--- config.mk ---
export PLATFORM = ihp-sg13g2
export DESIGN_NAME = hvgen_param_flat
export DESIGN_NICKNAME = d
export VERILOG_FILES = /design/src/rtl/hvgen_pkg.sv /design/src/rtl/hvgen_param_if.sv /design/src/rtl/hvgen_axis.sv /design/src/rtl/hvgen_param.sv /design/src/flat_wrapper.sv
export SDC_FILE = /design/constraint.sdc
export NUM_CORES = 1
export LEC_CHECK = 0
export ABC_AREA = 1
export BUFFER_PORTS_ARGS = -buffer_cell sg13g2_buf_2
export CAP_MARGIN = 15
export CORE_UTILIZATION = 42
export DETAILED_ROUTE_END_ITERATION = 7
export GPL_TIMING_DRIVEN = 0
export HOLD_SLACK_MARGIN = 0.05
export PLACE_DENSITY = 0.68
export SYNTH_ARGS = -nofsm -noshare
export SYNTH_HDL_FRONTEND = slang
export SYNTH_SLANG_ARGS = --single-unit
--- constraint.sdc ---
create_clock -name MCLK -period 3.11 [get_ports MCLK]
set_clock_uncertainty 0.15 [all_clocks]
set_input_delay 0.311 -clock MCLK [delete_from_list [all_inputs] [get_ports MCLK]]
set_output_delay 0.311 -clock MCLK [all_outputs]
set_load 0.05 [all_outputs]
--- src/rtl/hvgen_pkg.sv ---
// Shared types, default timing and the sync-edge clamp for the video timing generator.
package hvgen_pkg;

  localparam int unsigned DefCw          = 9;
  localparam int unsigned DefRgbw        = 12;
  localparam int unsigned DefHBlkEnd     = 1;
  localparam int unsigned DefHBlkStart   = 290;
  localparam int unsigned DefHSyncStart  = 311;
  localparam int unsigned DefHSyncEnd    = 342;
  localparam int unsigned DefHJumpFrom   = 342;
  localparam int unsigned DefHJumpTo     = 471;
  localparam int unsigned DefHMax        = 511;
  localparam int unsigned DefVBlkStart   = 223;
  localparam int unsigned DefVSyncStart  = 234;
  localparam int unsigned DefVSyncEnd    = 241;
  localparam int unsigned DefVJumpFrom   = 241;
  localparam int unsigned DefVJumpTo     = 491;
  localparam int unsigned DefVMax        = 511;

  typedef logic signed [3:0] ofs_t;

  // Shifted sync edge, kept inside the blanking interval before the jump.
  function automatic int clamp_edge(input int base, input ofs_t ofs, input int lo, input int hi);
    int v;
    v = base + int'(ofs);
    if (v < lo) v = lo;
    if (v > hi) v = hi;
    return v;
  endfunction

endpackage

--- src/rtl/hvgen_param_if.sv ---
// Video timing bundle: core-side inputs and timing/pixel outputs of the generator.
interface hvgen_param_if #(
  parameter int unsigned CW   = 9,
  parameter int unsigned RGBW = 12
);
  logic                CE;
  hvgen_pkg::ofs_t     HOFS;
  hvgen_pkg::ofs_t     VOFS;
  logic [RGBW-1:0]     iRGB;
  logic [CW-1:0]       HPOS;
  logic [CW-1:0]       VPOS;
  logic [RGBW-1:0]     oRGB;
  logic                HBLK;
  logic                VBLK;
  logic                HSYN;
  logic                VSYN;
  logic                DE;
  logic                FRAME_START;
  logic                FIELD;

  modport master (
    output CE, HOFS, VOFS, iRGB,
    input  HPOS, VPOS, oRGB, HBLK, VBLK, HSYN, VSYN, DE, FRAME_START, FIELD
  );

  modport slave (
    input  CE, HOFS, VOFS, iRGB,
    output HPOS, VPOS, oRGB, HBLK, VBLK, HSYN, VSYN, DE, FRAME_START, FIELD
  );
endinterface

--- src/rtl/hvgen_axis.sv ---
// One timing axis: counter with jump/wrap, blank flag and offset-adjusted sync flag.
module hvgen_axis import hvgen_pkg::*; #(
  parameter int unsigned CW        = 9,
  parameter bit          HasBlkEnd = 1'b1,
  parameter int unsigned BlkEnd    = 1,
  parameter int unsigned BlkStart  = 290,
  parameter int unsigned SyncStart = 311,
  parameter int unsigned SyncEnd   = 342,
  parameter int unsigned JumpFrom  = 342,
  parameter int unsigned JumpTo    = 471,
  parameter int unsigned Max       = 511
) (
  input  logic          i_clk,
  input  logic          i_rst,
  input  logic          i_step,
  input  ofs_t          i_ofs,
  output logic [CW-1:0] o_cnt,
  output logic          o_blk,
  output logic          o_syn,
  output logic          o_wrap
);

  logic [CW-1:0] r_cnt;
  logic          r_blk;
  logic          r_syn;
  logic [CW-1:0] w_sync_fall;
  logic [CW-1:0] w_sync_rise;

  assign w_sync_fall = CW'(clamp_edge(int'(SyncStart), i_ofs, int'(BlkStart) + 1, int'(JumpFrom)));
  assign w_sync_rise = CW'(clamp_edge(int'(SyncEnd), i_ofs, int'(BlkStart) + 1, int'(JumpFrom)));

  always_ff @(posedge i_clk) begin
    if (i_rst) begin
      r_cnt <= '0;
      r_blk <= 1'b1;
      r_syn <= 1'b1;
    end else if (i_step) begin
      // Without a blank-end count the blank clears at the wrap instead.
      if (HasBlkEnd && r_cnt == CW'(BlkEnd)) r_blk <= 1'b0;
      if (!HasBlkEnd && r_cnt == CW'(Max)) r_blk <= 1'b0;
      if (r_cnt == CW'(BlkStart)) r_blk <= 1'b1;
      // Rise is applied last so coincident clamped edges give a zero-width pulse.
      if (r_cnt == w_sync_fall) r_syn <= 1'b0;
      if (r_cnt == w_sync_rise) r_syn <= 1'b1;
      if (r_cnt == CW'(JumpFrom)) begin
        r_cnt <= CW'(JumpTo);
      end else if (r_cnt == CW'(Max)) begin
        r_cnt <= '0;
      end else begin
        r_cnt <= r_cnt + CW'(1);
      end
    end
  end

  assign o_cnt  = r_cnt;
  assign o_blk  = r_blk;
  assign o_syn  = r_syn;
  assign o_wrap = i_step && (r_cnt == CW'(Max));

endmodule

--- src/rtl/hvgen_param.sv ---
// Parametrised H/V video timing generator on MCLK with a pixel clock-enable.
module hvgen_param import hvgen_pkg::*; #(
  parameter int unsigned CW           = DefCw,
  parameter int unsigned RGBW         = DefRgbw,
  parameter int unsigned H_BLK_END    = DefHBlkEnd,
  parameter int unsigned H_BLK_START  = DefHBlkStart,
  parameter int unsigned H_SYNC_START = DefHSyncStart,
  parameter int unsigned H_SYNC_END   = DefHSyncEnd,
  parameter int unsigned H_JUMP_FROM  = DefHJumpFrom,
  parameter int unsigned H_JUMP_TO    = DefHJumpTo,
  parameter int unsigned H_MAX        = DefHMax,
  parameter int unsigned V_BLK_START  = DefVBlkStart,
  parameter int unsigned V_SYNC_START = DefVSyncStart,
  parameter int unsigned V_SYNC_END   = DefVSyncEnd,
  parameter int unsigned V_JUMP_FROM  = DefVJumpFrom,
  parameter int unsigned V_JUMP_TO    = DefVJumpTo,
  parameter int unsigned V_MAX        = DefVMax
) (
  input  logic         MCLK,
  input  logic         RESET,
  hvgen_param_if.slave bus
);

  localparam bit HOk = (H_BLK_END < H_BLK_START) && (H_BLK_START < H_SYNC_START) &&
                       (H_SYNC_START <= H_SYNC_END) && (H_SYNC_END <= H_JUMP_FROM) &&
                       (H_JUMP_FROM < H_JUMP_TO) && (H_JUMP_TO <= H_MAX) && ((H_MAX >> CW) == 0);
  localparam bit VOk = (V_BLK_START < V_SYNC_START) && (V_SYNC_START <= V_SYNC_END) &&
                       (V_SYNC_END <= V_JUMP_FROM) && (V_JUMP_FROM < V_JUMP_TO) &&
                       (V_JUMP_TO <= V_MAX) && ((V_MAX >> CW) == 0);

  if (!(HOk && VOk)) begin : g_bad_params
    $error("hvgen_param: illegal timing parameter set");
  end

  ofs_t            r_hofs;
  ofs_t            r_vofs;
  logic [RGBW-1:0] r_rgb;
  logic            r_de;
  logic            r_fs;
  logic            r_field;

  logic [CW-1:0]   w_hcnt;
  logic [CW-1:0]   w_vcnt;
  logic            w_hblk;
  logic            w_vblk;
  logic            w_hsyn;
  logic            w_vsyn;
  logic            w_hwrap;
  logic            w_vwrap;
  logic            w_blank;

  hvgen_axis #(
    .CW        (CW),
    .HasBlkEnd (1'b1),
    .BlkEnd    (H_BLK_END),
    .BlkStart  (H_BLK_START),
    .SyncStart (H_SYNC_START),
    .SyncEnd   (H_SYNC_END),
    .JumpFrom  (H_JUMP_FROM),
    .JumpTo    (H_JUMP_TO),
    .Max       (H_MAX)
  ) u_h_axis (
    .i_clk  (MCLK),
    .i_rst  (RESET),
    .i_step (bus.CE),
    .i_ofs  (r_hofs),
    .o_cnt  (w_hcnt),
    .o_blk  (w_hblk),
    .o_syn  (w_hsyn),
    .o_wrap (w_hwrap)
  );

  hvgen_axis #(
    .CW        (CW),
    .HasBlkEnd (1'b0),
    .BlkEnd    (0),
    .BlkStart  (V_BLK_START),
    .SyncStart (V_SYNC_START),
    .SyncEnd   (V_SYNC_END),
    .JumpFrom  (V_JUMP_FROM),
    .JumpTo    (V_JUMP_TO),
    .Max       (V_MAX)
  ) u_v_axis (
    .i_clk  (MCLK),
    .i_rst  (RESET),
    .i_step (w_hwrap),
    .i_ofs  (r_vofs),
    .o_cnt  (w_vcnt),
    .o_blk  (w_vblk),
    .o_syn  (w_vsyn),
    .o_wrap (w_vwrap)
  );

  assign w_blank = w_hblk | w_vblk;

  // The V wrap strobe already implies CE and the H wrap, so it marks the frame wrap.
  always_ff @(posedge MCLK) begin
    if (RESET) begin
      r_hofs  <= '0;
      r_vofs  <= '0;
      r_rgb   <= '0;
      r_de    <= 1'b0;
      r_fs    <= 1'b0;
      r_field <= 1'b0;
    end else begin
      r_fs <= 1'b0;
      if (bus.CE) begin
        r_rgb <= w_blank ? '0 : bus.iRGB;
        r_de  <= ~w_blank;
      end
      if (w_vwrap) begin
        r_fs    <= 1'b1;
        r_field <= ~r_field;
        r_hofs  <= bus.HOFS;
        r_vofs  <= bus.VOFS;
      end
    end
  end

  assign bus.HPOS        = w_hcnt;
  assign bus.VPOS        = w_vcnt;
  assign bus.HBLK        = w_hblk;
  assign bus.VBLK        = w_vblk;
  assign bus.HSYN        = w_hsyn;
  assign bus.VSYN        = w_vsyn;
  assign bus.oRGB        = r_rgb;
  assign bus.DE          = r_de;
  assign bus.FRAME_START = r_fs;
  assign bus.FIELD       = r_field;

endmodule

--- src/flat_wrapper.sv ---
// flat-port wrapper written by rule: the top's interface ports become plain ports
module hvgen_param_flat import hvgen_pkg::*;
#(
  parameter int unsigned CW           = DefCw,
  parameter int unsigned RGBW         = DefRgbw,
  parameter int unsigned H_BLK_END    = DefHBlkEnd,
  parameter int unsigned H_BLK_START  = DefHBlkStart,
  parameter int unsigned H_SYNC_START = DefHSyncStart,
  parameter int unsigned H_SYNC_END   = DefHSyncEnd,
  parameter int unsigned H_JUMP_FROM  = DefHJumpFrom,
  parameter int unsigned H_JUMP_TO    = DefHJumpTo,
  parameter int unsigned H_MAX        = DefHMax,
  parameter int unsigned V_BLK_START  = DefVBlkStart,
  parameter int unsigned V_SYNC_START = DefVSyncStart,
  parameter int unsigned V_SYNC_END   = DefVSyncEnd,
  parameter int unsigned V_JUMP_FROM  = DefVJumpFrom,
  parameter int unsigned V_JUMP_TO    = DefVJumpTo,
  parameter int unsigned V_MAX        = DefVMax
)
  (MCLK, RESET, bus_CE, bus_HOFS, bus_VOFS, bus_iRGB, bus_HPOS, bus_VPOS, bus_oRGB, bus_HBLK, bus_VBLK, bus_HSYN, bus_VSYN, bus_DE, bus_FRAME_START, bus_FIELD);
  hvgen_param_if #(.CW(CW), .RGBW(RGBW)) bus_i ();
  input  logic MCLK;
  input  logic RESET;
  input wire logic [$bits(bus_i.CE)-1:0] bus_CE;
  input wire logic [$bits(bus_i.HOFS)-1:0] bus_HOFS;
  input wire logic [$bits(bus_i.VOFS)-1:0] bus_VOFS;
  input wire logic [$bits(bus_i.iRGB)-1:0] bus_iRGB;
  output wire logic [$bits(bus_i.HPOS)-1:0] bus_HPOS;
  output wire logic [$bits(bus_i.VPOS)-1:0] bus_VPOS;
  output wire logic [$bits(bus_i.oRGB)-1:0] bus_oRGB;
  output wire logic [$bits(bus_i.HBLK)-1:0] bus_HBLK;
  output wire logic [$bits(bus_i.VBLK)-1:0] bus_VBLK;
  output wire logic [$bits(bus_i.HSYN)-1:0] bus_HSYN;
  output wire logic [$bits(bus_i.VSYN)-1:0] bus_VSYN;
  output wire logic [$bits(bus_i.DE)-1:0] bus_DE;
  output wire logic [$bits(bus_i.FRAME_START)-1:0] bus_FRAME_START;
  output wire logic [$bits(bus_i.FIELD)-1:0] bus_FIELD;
  assign bus_i.CE = bus_CE;
  assign bus_i.HOFS = bus_HOFS;
  assign bus_i.VOFS = bus_VOFS;
  assign bus_i.iRGB = bus_iRGB;
  assign bus_HPOS = bus_i.HPOS;
  assign bus_VPOS = bus_i.VPOS;
  assign bus_oRGB = bus_i.oRGB;
  assign bus_HBLK = bus_i.HBLK;
  assign bus_VBLK = bus_i.VBLK;
  assign bus_HSYN = bus_i.HSYN;
  assign bus_VSYN = bus_i.VSYN;
  assign bus_DE = bus_i.DE;
  assign bus_FRAME_START = bus_i.FRAME_START;
  assign bus_FIELD = bus_i.FIELD;
  hvgen_param #(.CW(CW), .RGBW(RGBW), .H_BLK_END(H_BLK_END), .H_BLK_START(H_BLK_START), .H_SYNC_START(H_SYNC_START), .H_SYNC_END(H_SYNC_END), .H_JUMP_FROM(H_JUMP_FROM), .H_JUMP_TO(H_JUMP_TO), .H_MAX(H_MAX), .V_BLK_START(V_BLK_START), .V_SYNC_START(V_SYNC_START), .V_SYNC_END(V_SYNC_END), .V_JUMP_FROM(V_JUMP_FROM), .V_JUMP_TO(V_JUMP_TO), .V_MAX(V_MAX)) u_core (.MCLK(MCLK), .RESET(RESET), .bus(bus_i));
endmodule
--- ihp-sg13g2_excerpts/config.mk ---
# Excerpt of ihp-sg13g2/config.mk
# The design's config.mk overrides what is set with ?=.
export DONT_USE_CELLS += \
sg13g2_lgcp_1 \
sg13g2_sighold \
sg13g2_slgcp_1 \
sg13g2_dfrbp_2
export MIN_ROUTING_LAYER    ?= Metal2
export MAX_ROUTING_LAYER    ?= Metal5
--- ihp-sg13g2_excerpts/tech.lef ---
# Excerpt of ihp-sg13g2/lef/sg13g2_tech.lef
LAYER Metal2
  TYPE ROUTING ;
  DIRECTION VERTICAL ;
  PITCH 0.48 ;
  WIDTH 0.20 ;
END Metal2
LAYER Metal3
  TYPE ROUTING ;
  DIRECTION HORIZONTAL ;
  PITCH 0.42 ;
  WIDTH 0.20 ;
END Metal3
LAYER Metal4
  TYPE ROUTING ;
  DIRECTION VERTICAL ;
  PITCH 0.48 ;
  WIDTH 0.20 ;
END Metal4
LAYER Metal5
  TYPE ROUTING ;
  DIRECTION HORIZONTAL ;
  PITCH 0.42 ;
  WIDTH 0.20 ;
END Metal5
# Excerpt of ihp-sg13g2/lef/sg13g2_stdcell.lef
SITE CoreSite
  CLASS CORE ;
  SIZE 0.48 BY 3.78 ;
END CoreSite
--- ihp-sg13g2_excerpts/setRC.tcl ---
# Excerpt of ihp-sg13g2/setRC.tcl
# Resistance in kohm and capacitance in pF, per um of wire. Final timing uses extracted values instead.
set_layer_rc -layer Metal2 -resistance 2.53519E-03 -capacitance 1.69121E-04
set_layer_rc -layer Metal3 -resistance 1.54329E-03 -capacitance 1.82832E-04
set_layer_rc -layer Metal4 -resistance 6.31424E-04 -capacitance 1.66454E-04
set_layer_rc -layer Metal5 -resistance 6.84051E-04 -capacitance 8.57431E-05
set_wire_rc -signal -resistance 2.07259E-03 -capacitance 1.73072E-04
set_wire_rc -clock -resistance 2.48603E-03 -capacitance 1.44812E-04
--- ihp-sg13g2_excerpts/cells.lib ---
/* Parts of the Liberty data used for synthesis and timing (excerpt, values as in the source). It
   holds, for a selection of cell families, the type with the most total area after synthesis of the
   first run. It also covers part of the worst setup path after layout of the first run. Delay
   tables are given for some arcs of that path. Everything else is left out. */
/* ihp-sg13g2/lib/sg13g2_stdcell_typ_1p20V_25C.lib */
library (sg13g2_stdcell_typ_1p20V_25C) {
  delay_model : table_lookup;
  capacitive_load_unit (1,pf);
  leakage_power_unit : "1pW";
  time_unit : "1ns";
  voltage_unit : "1V";
  input_threshold_pct_fall : 50;
  input_threshold_pct_rise : 50;
  nom_temperature : 25;
  nom_voltage : 1.2;
  output_threshold_pct_fall : 50;
  output_threshold_pct_rise : 50;
  slew_lower_threshold_pct_fall : 20;
  slew_lower_threshold_pct_rise : 20;
  slew_upper_threshold_pct_fall : 80;
  slew_upper_threshold_pct_rise : 80;
  operating_conditions (sg13g2_stdcell_typ_1p20V_25C) {
    process : 1;
    temperature : 25;
    voltage : 1.2;
  }
  lu_table_template (TIMING_DELAY_7x7ds1) {
    variable_1 : input_net_transition;
    variable_2 : total_output_net_capacitance;
  }
  cell (sg13g2_a21oi_1) {
    area : 9.072;
    cell_leakage_power : 114.477;
    pin (Y) {
      direction : "output";
      function : "!((A1*A2)+B1)";
    }
    pin (A1) {
      direction : "input";
      capacitance : 0.00301392;
    }
    pin (A2) {
      direction : "input";
      capacitance : 0.00304949;
    }
    pin (B1) {
      direction : "input";
      capacitance : 0.00287829;
    }
  }
  cell (sg13g2_dfrbpq_1) {
    area : 48.9888;
    cell_leakage_power : 510.516;
    pin (Q) {
      direction : "output";
      function : "IQ";
      timing () {
        related_pin : "CLK";
        timing_sense : non_unate;
        timing_type : rising_edge;
        cell_rise (TIMING_DELAY_7x7ds1) {
          index_1 ("0.0186, 0.0966, 0.174, 0.3294, 0.6408, 1.263, 2.5074");
          index_2 ("0.001, 0.0234, 0.039, 0.0648, 0.108, 0.18, 0.3");
          values ( \
            "0.156312, 0.221556, 0.264872, 0.336742, 0.456284, 0.655461, 0.98727", \
            "0.193883, 0.259702, 0.303134, 0.374646, 0.494267, 0.693571, 1.02603", \
            "0.219552, 0.28525, 0.328671, 0.400172, 0.519756, 0.718981, 1.05283", \
            "0.258003, 0.323679, 0.367198, 0.438686, 0.558207, 0.75734, 1.0894", \
            "0.313349, 0.378983, 0.422406, 0.494019, 0.613563, 0.812697, 1.14462", \
            "0.389671, 0.455303, 0.498808, 0.570266, 0.689911, 0.889149, 1.22102", \
            "0.492522, 0.55849, 0.601935, 0.673454, 0.793027, 0.992345, 1.32417" \
          );
        }
      }
    }
    pin (CLK) {
      direction : "input";
      capacitance : 0.00276968;
    }
    pin (D) {
      direction : "input";
      capacitance : 0.00141962;
    }
    pin (RESET_B) {
      direction : "input";
      capacitance : 0.00508666;
    }
    ff (IQ,IQN) {
      clear : "RESET_B'";
      clocked_on : "CLK";
      next_state : "D";
    }
  }
  cell (sg13g2_inv_1) {
    area : 5.4432;
    cell_leakage_power : 63.0032;
    pin (Y) {
      direction : "output";
      function : "!(A)";
    }
    pin (A) {
      direction : "input";
      capacitance : 0.00286745;
    }
  }
  cell (sg13g2_nand2_1) {
    area : 7.2576;
    cell_leakage_power : 81.2456;
    pin (Y) {
      direction : "output";
      function : "!(A*B)";
    }
    pin (A) {
      direction : "input";
      capacitance : 0.00288593;
    }
    pin (B) {
      direction : "input";
      capacitance : 0.00297812;
    }
  }
  cell (sg13g2_nand2_2) {
    area : 10.8864;
    pin (Y) {
      direction : "output";
      function : "!(A*B)";
      timing () {
        related_pin : "A";
        timing_sense : negative_unate;
        timing_type : combinational;
        cell_fall (TIMING_DELAY_7x7ds1) {
          index_1 ("0.0186, 0.0966, 0.174, 0.3294, 0.6408, 1.263, 2.5074");
          index_2 ("0.001, 0.0468, 0.078, 0.1296, 0.216, 0.36, 0.6");
          values ( \
            "0.027759, 0.128487, 0.194985, 0.3049, 0.488909, 0.795165, 1.30555", \
            "0.0486642, 0.169885, 0.237191, 0.347275, 0.531201, 0.837848, 1.34838", \
            "0.0604594, 0.205843, 0.277278, 0.388975, 0.572965, 0.879277, 1.39052", \
            "0.0763355, 0.262417, 0.345925, 0.467489, 0.655471, 0.962134, 1.4726", \
            "0.099341, 0.346731, 0.452737, 0.598365, 0.809961, 1.12933, 1.64114", \
            "0.131764, 0.467953, 0.607116, 0.796369, 1.05556, 1.42464, 1.97195", \
            "0.178595, 0.631576, 0.82412, 1.07624, 1.41814, 1.88283, 2.53313" \
          );
        }
      }
    }
    pin (A) {
      direction : "input";
      capacitance : 0.00559162;
    }
    pin (B) {
      direction : "input";
      capacitance : 0.00571313;
    }
  }
  cell (sg13g2_nor2_1) {
    area : 7.2576;
    cell_leakage_power : 82.9235;
    pin (Y) {
      direction : "output";
      function : "!(A+B)";
    }
    pin (A) {
      direction : "input";
      capacitance : 0.00304068;
    }
    pin (B) {
      direction : "input";
      capacitance : 0.00291906;
    }
  }
  cell (sg13g2_nor3_2) {
    area : 16.3296;
    pin (Y) {
      direction : "output";
      function : "!(A+B+C)";
      timing () {
        related_pin : "C";
        timing_sense : negative_unate;
        timing_type : combinational;
        cell_rise (TIMING_DELAY_7x7ds1) {
          index_1 ("0.0186, 0.0966, 0.174, 0.3294, 0.6408, 1.263, 2.5074");
          index_2 ("0.001, 0.0468, 0.078, 0.1296, 0.216, 0.36, 0.6");
          values ( \
            "0.0462979, 0.253526, 0.390759, 0.617562, 0.997037, 1.62928, 2.68308", \
            "0.0695274, 0.282839, 0.420789, 0.648393, 1.02916, 1.66096, 2.71514", \
            "0.0837911, 0.313448, 0.451341, 0.678827, 1.05892, 1.69223, 2.74592", \
            "0.103388, 0.372808, 0.514885, 0.74282, 1.1224, 1.75539, 2.80949", \
            "0.131708, 0.469908, 0.631673, 0.872589, 1.25616, 1.88833, 2.94145", \
            "0.171893, 0.606864, 0.806901, 1.08925, 1.50625, 2.1514, 3.20189", \
            "0.229713, 0.794729, 1.05377, 1.40776, 1.91268, 2.63493, 3.73142" \
          );
        }
      }
    }
    pin (A) {
      direction : "input";
      capacitance : 0.00575969;
    }
    pin (B) {
      direction : "input";
      capacitance : 0.0057518;
    }
    pin (C) {
      direction : "input";
      capacitance : 0.00557185;
    }
  }
}
* Use of the excerpt's cells after synthesis of the first run
** Instances and area
- dfrbpq_1 :: number 45, area 2204.5 um^2
- nand2_1 :: number 65, area 471.7 um^2
- a21oi_1 :: number 33, area 299.4 um^2
- nor2_1 :: number 38, area 275.8 um^2
- inv_1 :: number 33, area 179.6 um^2
- nor3_2 :: number 2, area 32.7 um^2
- nand2_2 :: number 2, area 21.8 um^2
- types not in the excerpt (17) :: number 99, area 1019.2 um^2
- all cells :: number 317, area 4504.7 um^2

* Cell delays on the worst setup path of the routed design of the first run
Loads are pin plus wire capacitance. Wire resistance can move a delay away from a plain table lookup.
** Start of the path
- Kind :: reg-to-reg
- Clock arrival at the launching flip-flop :: 0.2268 ns
** Arc by arc
- dfrbpq_1 :: timing arc CLK->Q, transitions rise->rise, wire delay to the input 0.0000 ns, slew at the input 0.0432 ns, output load 0.0065 pF, arc delay 0.1841 ns, output arrival 0.4109 ns
- buf_1 :: timing arc A->X, transitions rise->rise, wire delay to the input 0.0000 ns, slew at the input 0.0368 ns, output load 0.0368 pF, arc delay 0.1602 ns, output arrival 0.5711 ns
- nand2_2 :: timing arc A->Y, transitions rise->fall, wire delay to the input 0.0006 ns, slew at the input 0.1553 ns, output load 0.0101 pF, arc delay 0.0854 ns, output arrival 0.6572 ns
- nor3_2 :: timing arc C->Y, transitions fall->rise, wire delay to the input 0.0000 ns, slew at the input 0.0623 ns, output load 0.0157 pF, arc delay 0.1268 ns, output arrival 0.7840 ns
- nand4_1 :: timing arc A->Y, transitions rise->fall, wire delay to the input 0.0001 ns, slew at the input 0.1328 ns, output load 0.0178 pF, arc delay 0.2366 ns, output arrival 1.0207 ns
- nor3_2 :: timing arc C->Y, transitions fall->rise, wire delay to the input 0.0003 ns, slew at the input 0.2301 ns, output load 0.0108 pF, arc delay 0.1431 ns, output arrival 1.1641 ns
- buf_1 :: timing arc A->X, transitions rise->rise, wire delay to the input 0.0001 ns, slew at the input 0.1278 ns, output load 0.0634 pF, arc delay 0.2683 ns, output arrival 1.4325 ns
- buf_8 :: timing arc A->X, transitions rise->rise, wire delay to the input 0.0003 ns, slew at the input 0.2622 ns, output load 0.0135 pF, arc delay 0.1437 ns, output arrival 1.5766 ns
- buf_1 :: timing arc A->X, transitions rise->rise, wire delay to the input 0.0002 ns, slew at the input 0.0321 ns, output load 0.0405 pF, arc delay 0.1686 ns, output arrival 1.7453 ns
- nand3_1 :: timing arc A->Y, transitions rise->fall, wire delay to the input 0.0006 ns, slew at the input 0.1700 ns, output load 0.0059 pF, arc delay 0.1208 ns, output arrival 1.8667 ns
- a21oi_1 :: timing arc A2->Y, transitions fall->rise, wire delay to the input 0.0000 ns, slew at the input 0.0934 ns, output load 0.0031 pF, arc delay 0.0945 ns, output arrival 1.9613 ns
** At the end point
- Arrival :: 1.9613 ns
- Data required time :: 3.0618 ns
- Path slack :: 1.1004 ns

==> results of run 1 <==
[logic make-up (layout without fill, tap and decap cells)]
group           Yosys count  in the layout  share of synthesized area (%)
compound gates           56             56                           11.9
other cells               1             45                          0.161
flops                    45             45                           48.9
simple gates            159            159                           28.6
xor+xnor                 12             12                           3.87
buf+inv                  44            128                           6.57
[final cells by class]
| type | count | area [µm²] |
|---|---|---|
| fill | 645 | 4930 |
| sequential | 45 | 2200 |
| clock inverter | 3 | 16.3 |
| tie | 45 | 327 |
| buffer | 8 | 90.7 |
| timing repair buffer | 72 | 630 |
| multi-input combinational | 227 | 2000 |
| inverter | 36 | 205 |
| clock buffer | 9 | 131 |
[state kept, by name (all words and copies together) (netlist names)]
name	flops
u_core.u_v_axis.o_cnt	9
u_core.u_h_axis.o_cnt	9
u_core.bus.oRGB	12
u_core.r_vofs	4
u_core.u_v_axis.o_syn	1
u_core.u_v_axis.o_blk	1
u_core.bus.DE	1
u_core.r_hofs	4
u_core.u_h_axis.o_blk	1
u_core.bus.FIELD	1
u_core.bus.FRAME_START	1
u_core.u_h_axis.o_syn	1
[power by group]
| part | switching [mW] | total [mW] | internal [mW] |
|---|---|---|---|
| sequential | 0.00164 | 0.778 | 0.776 |
| clock | 0.132 | 0.241 | 0.109 |
| combinational | 0.0286 | 0.0427 | 0.0141 |
[worst register-to-register path, stage delays in order, from the launching register on]
cell	delay [ps]
sg13g2_dfrbpq_1	180
sg13g2_buf_1	160
sg13g2_nand2_2	90
sg13g2_nor3_2	130
sg13g2_nand4_1	240
sg13g2_nor3_2	140
sg13g2_buf_1	270
sg13g2_buf_8	140
sg13g2_buf_1	170
sg13g2_nand3_1	120
sg13g2_a21oi_1	90
[worst paths after layout]
path	startpoint	to
worst max-delay path	u_core.u_h_axis.o_cnt[0]	u_core.r_vofs[2]
worst min-delay path	bus_VOFS[0]	u_core.r_vofs[0]
worst max register to register	u_core.u_h_axis.o_cnt[0]	u_core.r_vofs[2]
worst min register to register	u_core.u_v_axis.o_syn	u_core.u_v_axis.o_syn
[routing by layer]
layer	part of all wire, %	vias up	track usage, %
Metal2	57	1033	18.3
Metal1	-	1296	-
Metal5	0	-	0
Metal3	41	55	9.80
Metal4	2.6	0	0
[synth_stat cells, types with 2 or more instances]
cell type        count
sg13g2_nand4_1       5
sg13g2_xnor2_1      11
sg13g2_nand3_1      25
sg13g2_nor2_1       38
sg13g2_nor3_1       17
sg13g2_inv_1        33
sg13g2_dfrbpq_1     45
sg13g2_o21ai_1       9
sg13g2_buf_8         2
sg13g2_nor3_2        2
sg13g2_inv_2         2
sg13g2_nand2_1      65
sg13g2_a22oi_1      13
sg13g2_nor2b_1       2
sg13g2_a21oi_1      33
sg13g2_buf_1         6
sg13g2_nand2_2       2
[stage by stage]
step                      utilization (%)  std cells
after floorplan                         -        361
after global placement               50.9        420
after detailed placement             51.8        433
after CTS                            53.2        445
after global routing                 53.2        445
final                                53.2        445
==> results.yml, run 1 <==
layout:
  post-route-cell-area_um2: 5600
  syn_to_final_growth_pct: 24.3
  final_common_cell: "sg13g2_nand2_1"
  num-nets-final: 467
  drive_above_1_share_pct: 17.3
  layout_common_cells: "sg13g2_nand2_1 (65), sg13g2_buf_2 (59), sg13g2_dfrbpq_1 (45), sg13g2_tiehi (45), sg13g2_nor2_1 (38)"
  n_antenna_cell: 0
global_routing:
  initial_antenna_violation_count: 0
  pin_count_of_the_biggest_net_entering_global_routing: 9
  grt.total_usage_pct: 6.74
  gr-total-overflow: 0
  grt_pass1_wl_um: 14700
  grt_pass1_vias: 2330
drt:
  drt_iter0_drc: 139
  vias_per_cell: 5.36
  detail_route.drc_violations: 0
  drt-wirelength-per-cell_um: 20.6
  metal4_wirelength_um: 241
  vias: 2384
  length_of_routed_metal3_wiring_um: 3750
  wl_metal2_um: 5200
  postRouteWirelength_um: 9190
  route.antenna.remaining_nets: 0
  drt_pre_antenna_iters: 4
place:
  io_buffers: 59
  placed_cell_area_um2: 5450
  dpl.hpwl_um: 7350
  routabilityCongestion: 0.479
  place_ws_ps: 988
logic_synthesis:
  ys_ff_latch: 45
  synth_flop_cell: "sg13g2_dfrbpq_1"
  syn-instance-count: 317
  synth_top_cell_by_area: "sg13g2_dfrbpq_1"
  synth.cell_area_um2: 4510
  yosysUniqueCellTypes: 24
  ys_seq_area_share_pct: 48.9
  synth_area_leaders: "sg13g2_dfrbpq_1 (49%), sg13g2_nand2_1 (10%), sg13g2_a21oi_1 (6.6%)"
  synth_area_per_cell_um2: 14.2
  yosysWarningCount: 1
  netlist.area_leader.share_pct: 48.9
floorplan:
  core-area_um2: 10500
  core.rowCount: 27
  die_x_um: 139
  tap-cell-count: 0
  die_area_um2: 19200
  top_level_ports: 60
  chipHeight_um: 139
  start_util_pct: 42.8
worst_setup_path:
  setup.worst_path.class: "flip-flop to flip-flop"
  worstPathCellList: "buf_1, nand2_2, nor3_2, nand4_1, nor3_2, buf_1, buf_8, buf_1, nand3_1, a21oi_1"
  cp_data_arrival_time_ps: 1960
  critical_path_peak_fanout: 8
  reg2reg_setup_slack_ps: 1100
  worstPathRequired_ps: 3060
  r2r_cells: 10
  cp_top_family: "buffers and inverters"
  timing.critical_path.buf_inv: 4
  path_depth: 10
  sort_of_element_at_the_start_of_the_critical_path: "flip-flop"
  worstSetupEndpointType: "flip-flop"
  worst_path_max_delay_cell: "sg13g2_buf_1"
  worst_path_largest_cell_delay_ps: 270
  timing.critical_path.mode_cell: "sg13g2_buf_1"
hold_path:
  whs_path_depth: 3
  worstHoldPathType: "input pin to flip-flop"
timing:
  finalHoldWorstSlack_ps: 117
  final_max_tran_viols: 0
  finalSetupViolCount: 0
  worst_pin_slew_ps: 262
  timing.max_slew.rel_slack_pct: 89.5
  clock.fmax_mhz: 498
  clock_period_minus_worst_slack_ps: 2010
  setup_tns_ps: 0
  period_utilisation_layout_pct: 64.6
  report.final.hold_viol_count: 0
  unrepaired_setup_endpoints_after_global_routing: "no"
  finalWorstSetupSlack_ps: 1100
  fanout_violations: 0
clock_network:
  clock_tree_from_tritoncts: "done"
  cts_made_buffers: 9
  postCtsSetupBuffers: 0
  largest_buffer_count_on_any_clock_path: 2
  cts_sinks: 45
  clk_pin_slew_ps: 40
  cts_root_buf: "sg13g2_buf_4"
  clock_latency_ps: 230
  post_cts.resized_instances: 0
  holdBufCountCts: 0
  htree_levels: 3
run:
  max-cap-violations: 0
power_and_ir_drop:
  report.power.total_mw: 1.06
  power.ir.vdd_worst_v: 0.00127
  static_leak_nw: 320
  pwr_density_cell_nw_per_um2: 190
run_status:
  outcome: "finished, final reports clean"
Note: power is estimated with default switching activity, not from simulation.
==> run 2: changes to the inputs <==
clock period = 2.05 ns   (was 3.11 ns; I/O delays follow)
==> run 2 against run 1 <==
  * Sequential share of layout area decreased by 2.3 points
  * Count of clock-buffer cells in the layout unchanged
  * Register-to-register slack got worse by 880 ps
  * Via count increased by 4.4%
  * Clock power increased by 53%
  * Total power increased by 54%
  * Setup slack got worse by 880 ps
  * Global-route usage increased by 0.21 points
  * Die area unchanged
  * Final cell count increased by 5.2%
  * Critical path depth increased by 1
  * Highest routed layer unchanged
==> results.yml, run 2 (synthesis results as in run 1) <==
run_status:
  outcome: "finished, final reports clean"
layout:
  drive_above_1_share_pct: 16.9
  syn_to_final_growth_pct: 32.1
  final_common_cell: "sg13g2_nand2_1"
  largest_register_ffs: 12
  n_antenna_cell: 0
  layout_common_cells: "sg13g2_nand2_1 (65), sg13g2_buf_2 (61), sg13g2_dfrbpq_1 (45), sg13g2_tiehi (45), sg13g2_nor2_1 (38)"
  num-nets-final: 490
timing:
  finalWorstSetupSlack_ps: 216
  period_utilisation_layout_pct: 89.5
  unrepaired_setup_endpoints_after_global_routing: "no"
  setup_tns_ps: 0
  worst_pin_slew_ps: 247
  report.final.hold_viol_count: 0
  final_max_tran_viols: 0
  finalSetupViolCount: 0
  clock.fmax_mhz: 545
  timing.max_slew.rel_slack_pct: 90.1
  clock_period_minus_worst_slack_ps: 1830
  fanout_violations: 0
worst_setup_path:
  setup.worst_path.class: "flip-flop to flip-flop"
  cp_data_arrival_time_ps: 1790
  worst_path_largest_cell_delay_ps: 190
  critical_path_peak_fanout: 8
  worstPathCellList: "buf_1, nand2_2, nor3_2, nand4_1, buf_2, nor3_2, buf_2, buf_8, buf_1, nand3_1, a21oi_1"
  sort_of_element_at_the_start_of_the_critical_path: "flip-flop"
  worst_path_max_delay_cell: "sg13g2_buf_2"
  reg2reg_setup_slack_ps: 220
  worstPathRequired_ps: 2010
  worstSetupEndpointType: "flip-flop"
floorplan:
  start_util_pct: 42.8
  chipHeight_um: 139
  core.rowCount: 27
  top_level_ports: 60
  die_area_um2: 19200
  tap-cell-count: 0
  core-area_um2: 10500
  die_x_um: 139
drt:
  drt_pre_antenna_iters: 4
  detail_route.drc_violations: 0
  length_of_routed_metal3_wiring_um: 3840
  wl_metal2_um: 5430
  vias: 2488
  route.antenna.remaining_nets: 0
  drt-wirelength-per-cell_um: 20.4
  metal4_wirelength_um: 255
  vias_per_cell: 5.32
  postRouteWirelength_um: 9530
  drt_iter0_drc: 106
global_routing:
  initial_antenna_violation_count: 0
  grt_pass1_vias: 2405
  pin_count_of_the_biggest_net_entering_global_routing: 9
  gr-total-overflow: 0
  grt_pass1_wl_um: 15200
  grt.total_usage_pct: 6.95
place:
  io_buffers: 59
  routabilityCongestion: 0.479
  dpl.hpwl_um: 7350
  place_ws_ps: 31.6
clock_network:
  htree_levels: 3
  cts_made_buffers: 9
  cts_root_buf: "sg13g2_buf_4"
  clock_tree_from_tritoncts: "done"
  largest_buffer_count_on_any_clock_path: 2
  cts_sinks: 45
  clk_pin_slew_ps: 50
  clock_latency_ps: 230
power_and_ir_drop:
  power.ir.vdd_worst_v: 0.00291
  static_leak_nw: 306
  pwr_density_cell_nw_per_um2: 275
  report.power.total_mw: 1.64
hold_path:
  worstHoldPathType: "input pin to flip-flop"
run:
  max-cap-violations: 0
[run 2: cell count changes in the layout (fill, tap and decap cells not counted), sizes merged]
| cell | delta |
|---|---|
| buf | +3 |
| dlygate4sd3 | +20 |
[run 2: metrics by stage]
step	std cells	area, µm²	utilization, %	hold slack (ps)
finish	468	5950	56.5	59.5
global route	468	5950	56.5	69.8
CTS	465	5930	56.3	64.1
detailed placement	433	5450	51.8	137
global placement	420	5360	50.9	134
floorplan	361	4820	-	140
[run 2: repair_timing]
item	CTS	global route
gates resized for setup	0	1
endpoints found under the setup margin	0	16
endpoints found under the hold margin	20	0
hold buffers	20	0
setup buffers	0	3
[run 2: final timing paths]
| kind | startpoint | to | cells after the start |
|---|---|---|---|
| hold reg to reg | u_core.u_h_axis.o_syn | u_core.u_h_axis.o_syn | 2 |
| hold / removal | RESET | u_core.u_h_axis.o_cnt[8] | 3 |
| setup / recovery | u_core.u_h_axis.o_cnt[0] | u_core.r_vofs[1] | 11 |
| setup reg to reg | u_core.u_h_axis.o_cnt[0] | u_core.r_vofs[1] | 11 |
[run 2: layout make-up]
cell class | count | area [µm²]
Fill cell | 623 | 4580
Buffer | 8 | 90.7
Multi-Input combinational cell | 227 | 2000
Tie cell | 45 | 327
Clock buffer | 9 | 131
Clock inverter | 3 | 16.3
Inverter | 36 | 205
Sequential cell | 45 | 2200
Timing Repair Buffer | 95 | 982
[run 2: power breakdown]
part           total (mW)  switching (mW)  internal, mW
Sequential           1.18         0.00248          1.18
Combinational      0.0890          0.0472        0.0417
Clock               0.369           0.203         0.166
Total                1.64           0.253          1.39
[run 2: routing by layer]
| layer | part of all wire (%) | track usage [%] | up-vias |
|---|---|---|---|
| Metal4 | 2.7 | 0 | 0 |
| Metal2 | 57 | 19.0 | 1088 |
| Metal1 | - | - | 1341 |
| Metal5 | 0 | 0 | - |
| Metal3 | 40 | 10.0 | 59 |
[run 2: critical path, delay by kind of cell, from the launching register on]
family                 cells  cell delay [ps]
buffers and inverters      5              720
AND/OR/NAND/NOR            5              570
flip-flops                 1              180
AO/OA/AOI/OAI              1               90
==> run 3: changes to the inputs <==
PLACE_DENSITY = default   (was 0.68)
RECOVER_POWER = 100   (was default)
==> run 3 against run 2 <==
  * Wire length about the same
  * Combinational power decreased by 1%
  * Clock power decreased by 1%
  * Sequential power about the same
  * Critical path depth unchanged
  * Largest cell class unchanged
  * Global-route usage increased by 0.20 points
  * Die area unchanged
  * Count of clock-buffer cells in the layout unchanged
  * Cell area decreased by 1.6%
  * Critical path type unchanged
  * Flip-flop and latch count unchanged
==> results.yml, run 3 (synthesis results as in run 1) <==
worst_setup_path:
  setup.worst_path.class: "flip-flop to flip-flop"
  timing.critical_path.buf_inv: 5
  worstSetupEndpointType: "flip-flop"
  worst_path_largest_cell_delay_ps: 200
  critical_path.reg2reg.endpoint: "u_core.u_v_axis.o_cnt[7]"
  timing.critical_path.mode_cell: "sg13g2_buf_1"
  worst_path_max_delay_cell: "sg13g2_dfrbpq_1"
  crit-reg2reg-launch: "u_core.u_h_axis.o_cnt[0]"
  critical_path.startpoint: "u_core.u_h_axis.o_cnt[0]"
  cp_data_arrival_time_ps: 1780
  critical_path_peak_fanout: 8
  cp_top_family: "buffers and inverters"
  worstPathRequired_ps: 2000
  worstPathCellList: "buf_1, nand2_2, nor3_2, nand4_1, buf_1, nor3_2, buf_2, buf_8, buf_1, nand3_1, a21oi_1"
  r2r_cells: 11
  sort_of_element_at_the_start_of_the_critical_path: "flip-flop"
  reg2reg_setup_slack_ps: 230
layout:
  num-nets-final: 488
  final_common_cell: "sg13g2_nand2_1"
  layout_common_cells: "sg13g2_nand2_1 (66), sg13g2_buf_1 (58), sg13g2_dfrbpq_1 (45), sg13g2_tiehi (45), sg13g2_nor2_1 (38)"
  syn_to_final_growth_pct: 30.1
  largest_register_ffs: 12
  n_antenna_cell: 0
  post-route-util_pct: 55.6
  filler_cell_count: 621
  drive_above_1_share_pct: 7.94
  multi_input_area_um2: 1990
  post-route-cell-area_um2: 5860
  ff_latch_area_um2: 2200
drt:
  postRouteWirelength_um: 9530
  drt_pre_antenna_iters: 4
  drt_iter0_drc: 124
  vias: 2421
  metal4_wirelength_um: 342
  route.antenna.remaining_nets: 0
  detail_route.drc_violations: 0
  vias_per_cell: 5.20
  drt-wirelength-per-cell_um: 20.4
  length_of_routed_metal3_wiring_um: 3880
  wl_metal2_um: 5290
  highest-signal-layer: "Metal5"
floorplan:
  core.rowCount: 27
  start_util_pct: 42.8
  top_level_ports: 60
  die_area_um2: 19200
  core-area_um2: 10500
  die_x_um: 139
  chipHeight_um: 139
  tap-cell-count: 0
hold_path:
  holdCritStartpoint: "bus_CE"
  whs_endpoint: "u_core.u_h_axis.o_cnt[1]"
  worstHoldPathType: "input pin to flip-flop"
  whs_path_depth: 3
place:
  io_buffers: 59
  placed_cell_area_um2: 5450
  routabilityCongestion: 0.472
  place_ws_ps: 17.7
  dpl.hpwl_um: 7440
timing:
  unrepaired_setup_endpoints_after_global_routing: "no"
  period_utilisation_layout_pct: 89.0
  finalWorstSetupSlack_ps: 226
  report.final.hold_viol_count: 0
  fanout_violations: 0
  finalSetupViolCount: 0
  timing.max_slew.rel_slack_pct: 90.3
  clock_period_minus_worst_slack_ps: 1820
  final_max_tran_viols: 0
  worst_pin_slew_ps: 242
  setup_tns_ps: 0
  clock.fmax_mhz: 548
power_and_ir_drop:
  static_leak_nw: 311
  power.ir.vdd_worst_v: 0.00255
  pwr_density_cell_nw_per_um2: 278
global_routing:
  gr-total-overflow: 0
  pin_count_of_the_biggest_net_entering_global_routing: 9
  initial_antenna_violation_count: 0
  grt_pass1_wl_um: 15600
  grt.total_usage_pct: 7.15
  grt_pass1_vias: 2497
clock_network:
  clock_latency_ps: 220
  clock_tree_from_tritoncts: "done"
  cts_root_buf: "sg13g2_buf_4"
  clk_pin_slew_ps: 40
  cts_sinks: 45
  largest_buffer_count_on_any_clock_path: 2
  cts_made_buffers: 9
  htree_levels: 3
run:
  max-cap-violations: 0
run_status:
  outcome: "finished, final reports clean"
## run 3: cell types whose count changed in the layout (fill, tap and decap cells not counted), sizes merged
cell,previous run,this run
buf,92,90
## run 3: worst reg2reg max path, stage by stage (launching register included)
cell,delay (ps)
sg13g2_dfrbpq_1,200
sg13g2_buf_1,170
sg13g2_nand2_2,90
sg13g2_nor3_2,130
sg13g2_nand4_1,110
sg13g2_buf_1,130
sg13g2_nor3_2,100
sg13g2_buf_2,180
sg13g2_buf_8,110
sg13g2_buf_1,170
sg13g2_nand3_1,110
sg13g2_a21oi_1,80
## run 3: how the worst max path moves through the flow
stage / cells after the start / slack, ps / to
2_1_floorplan: 7 / 420 / u_core.bus.FIELD
3_3_place_gp: 8 / 170 / u_core.r_vofs[2]
3_5_place_dp: 10 / 20 / u_core.u_v_axis.o_cnt[7]
4_1_cts: 10 / 10 / u_core.u_v_axis.o_cnt[7]
5_1_grt: 12 / 50 / u_core.r_vofs[2]
6_report: 11 / 230 / u_core.u_v_axis.o_cnt[7]
## run 3: report_power, final
group	switching [mW]	internal (mW)
sequential	0.00273	1.18
clock	0.197	0.166
combinational	0.0473	0.0403
total	0.247	1.38
## run 3: timing repair
item	CTS	global route
setup endpoints to repair	0	16
resized for setup	0	1
hold endpoints to repair	20	0
setup buffers	0	1
hold buffers	20	0
## run 3: metal layers
metal   GRT usage, %  vias up
Metal1             -     1345
Metal2          19.1     1027
Metal3          10.6       47
Metal4             0        2
Metal5             0        -
## run 3: stage by stage
stage | std cells | hold slack (ps) | total power, mW
2_1_floorplan | 361 | 140 | 1.23
3_3_place_gp | 420 | 134 | 1.26
3_5_place_dp | 433 | 136 | 1.26
4_1_cts | 465 | 69.7 | 1.65
5_1_grt | 466 | 147 | 1.69
6_report | 466 | 135 | 1.63
## run 3: area by class of cell
class	instances	share of cell area (%)
Sequential cell	45	37.6
Multi-Input combinational cell	227	34.0
Timing Repair Buffer	93	15.3
Tie cell	45	5.57
Inverter	36	3.47
Clock buffer	9	2.23
Buffer	8	1.55
Clock inverter	3	0.279
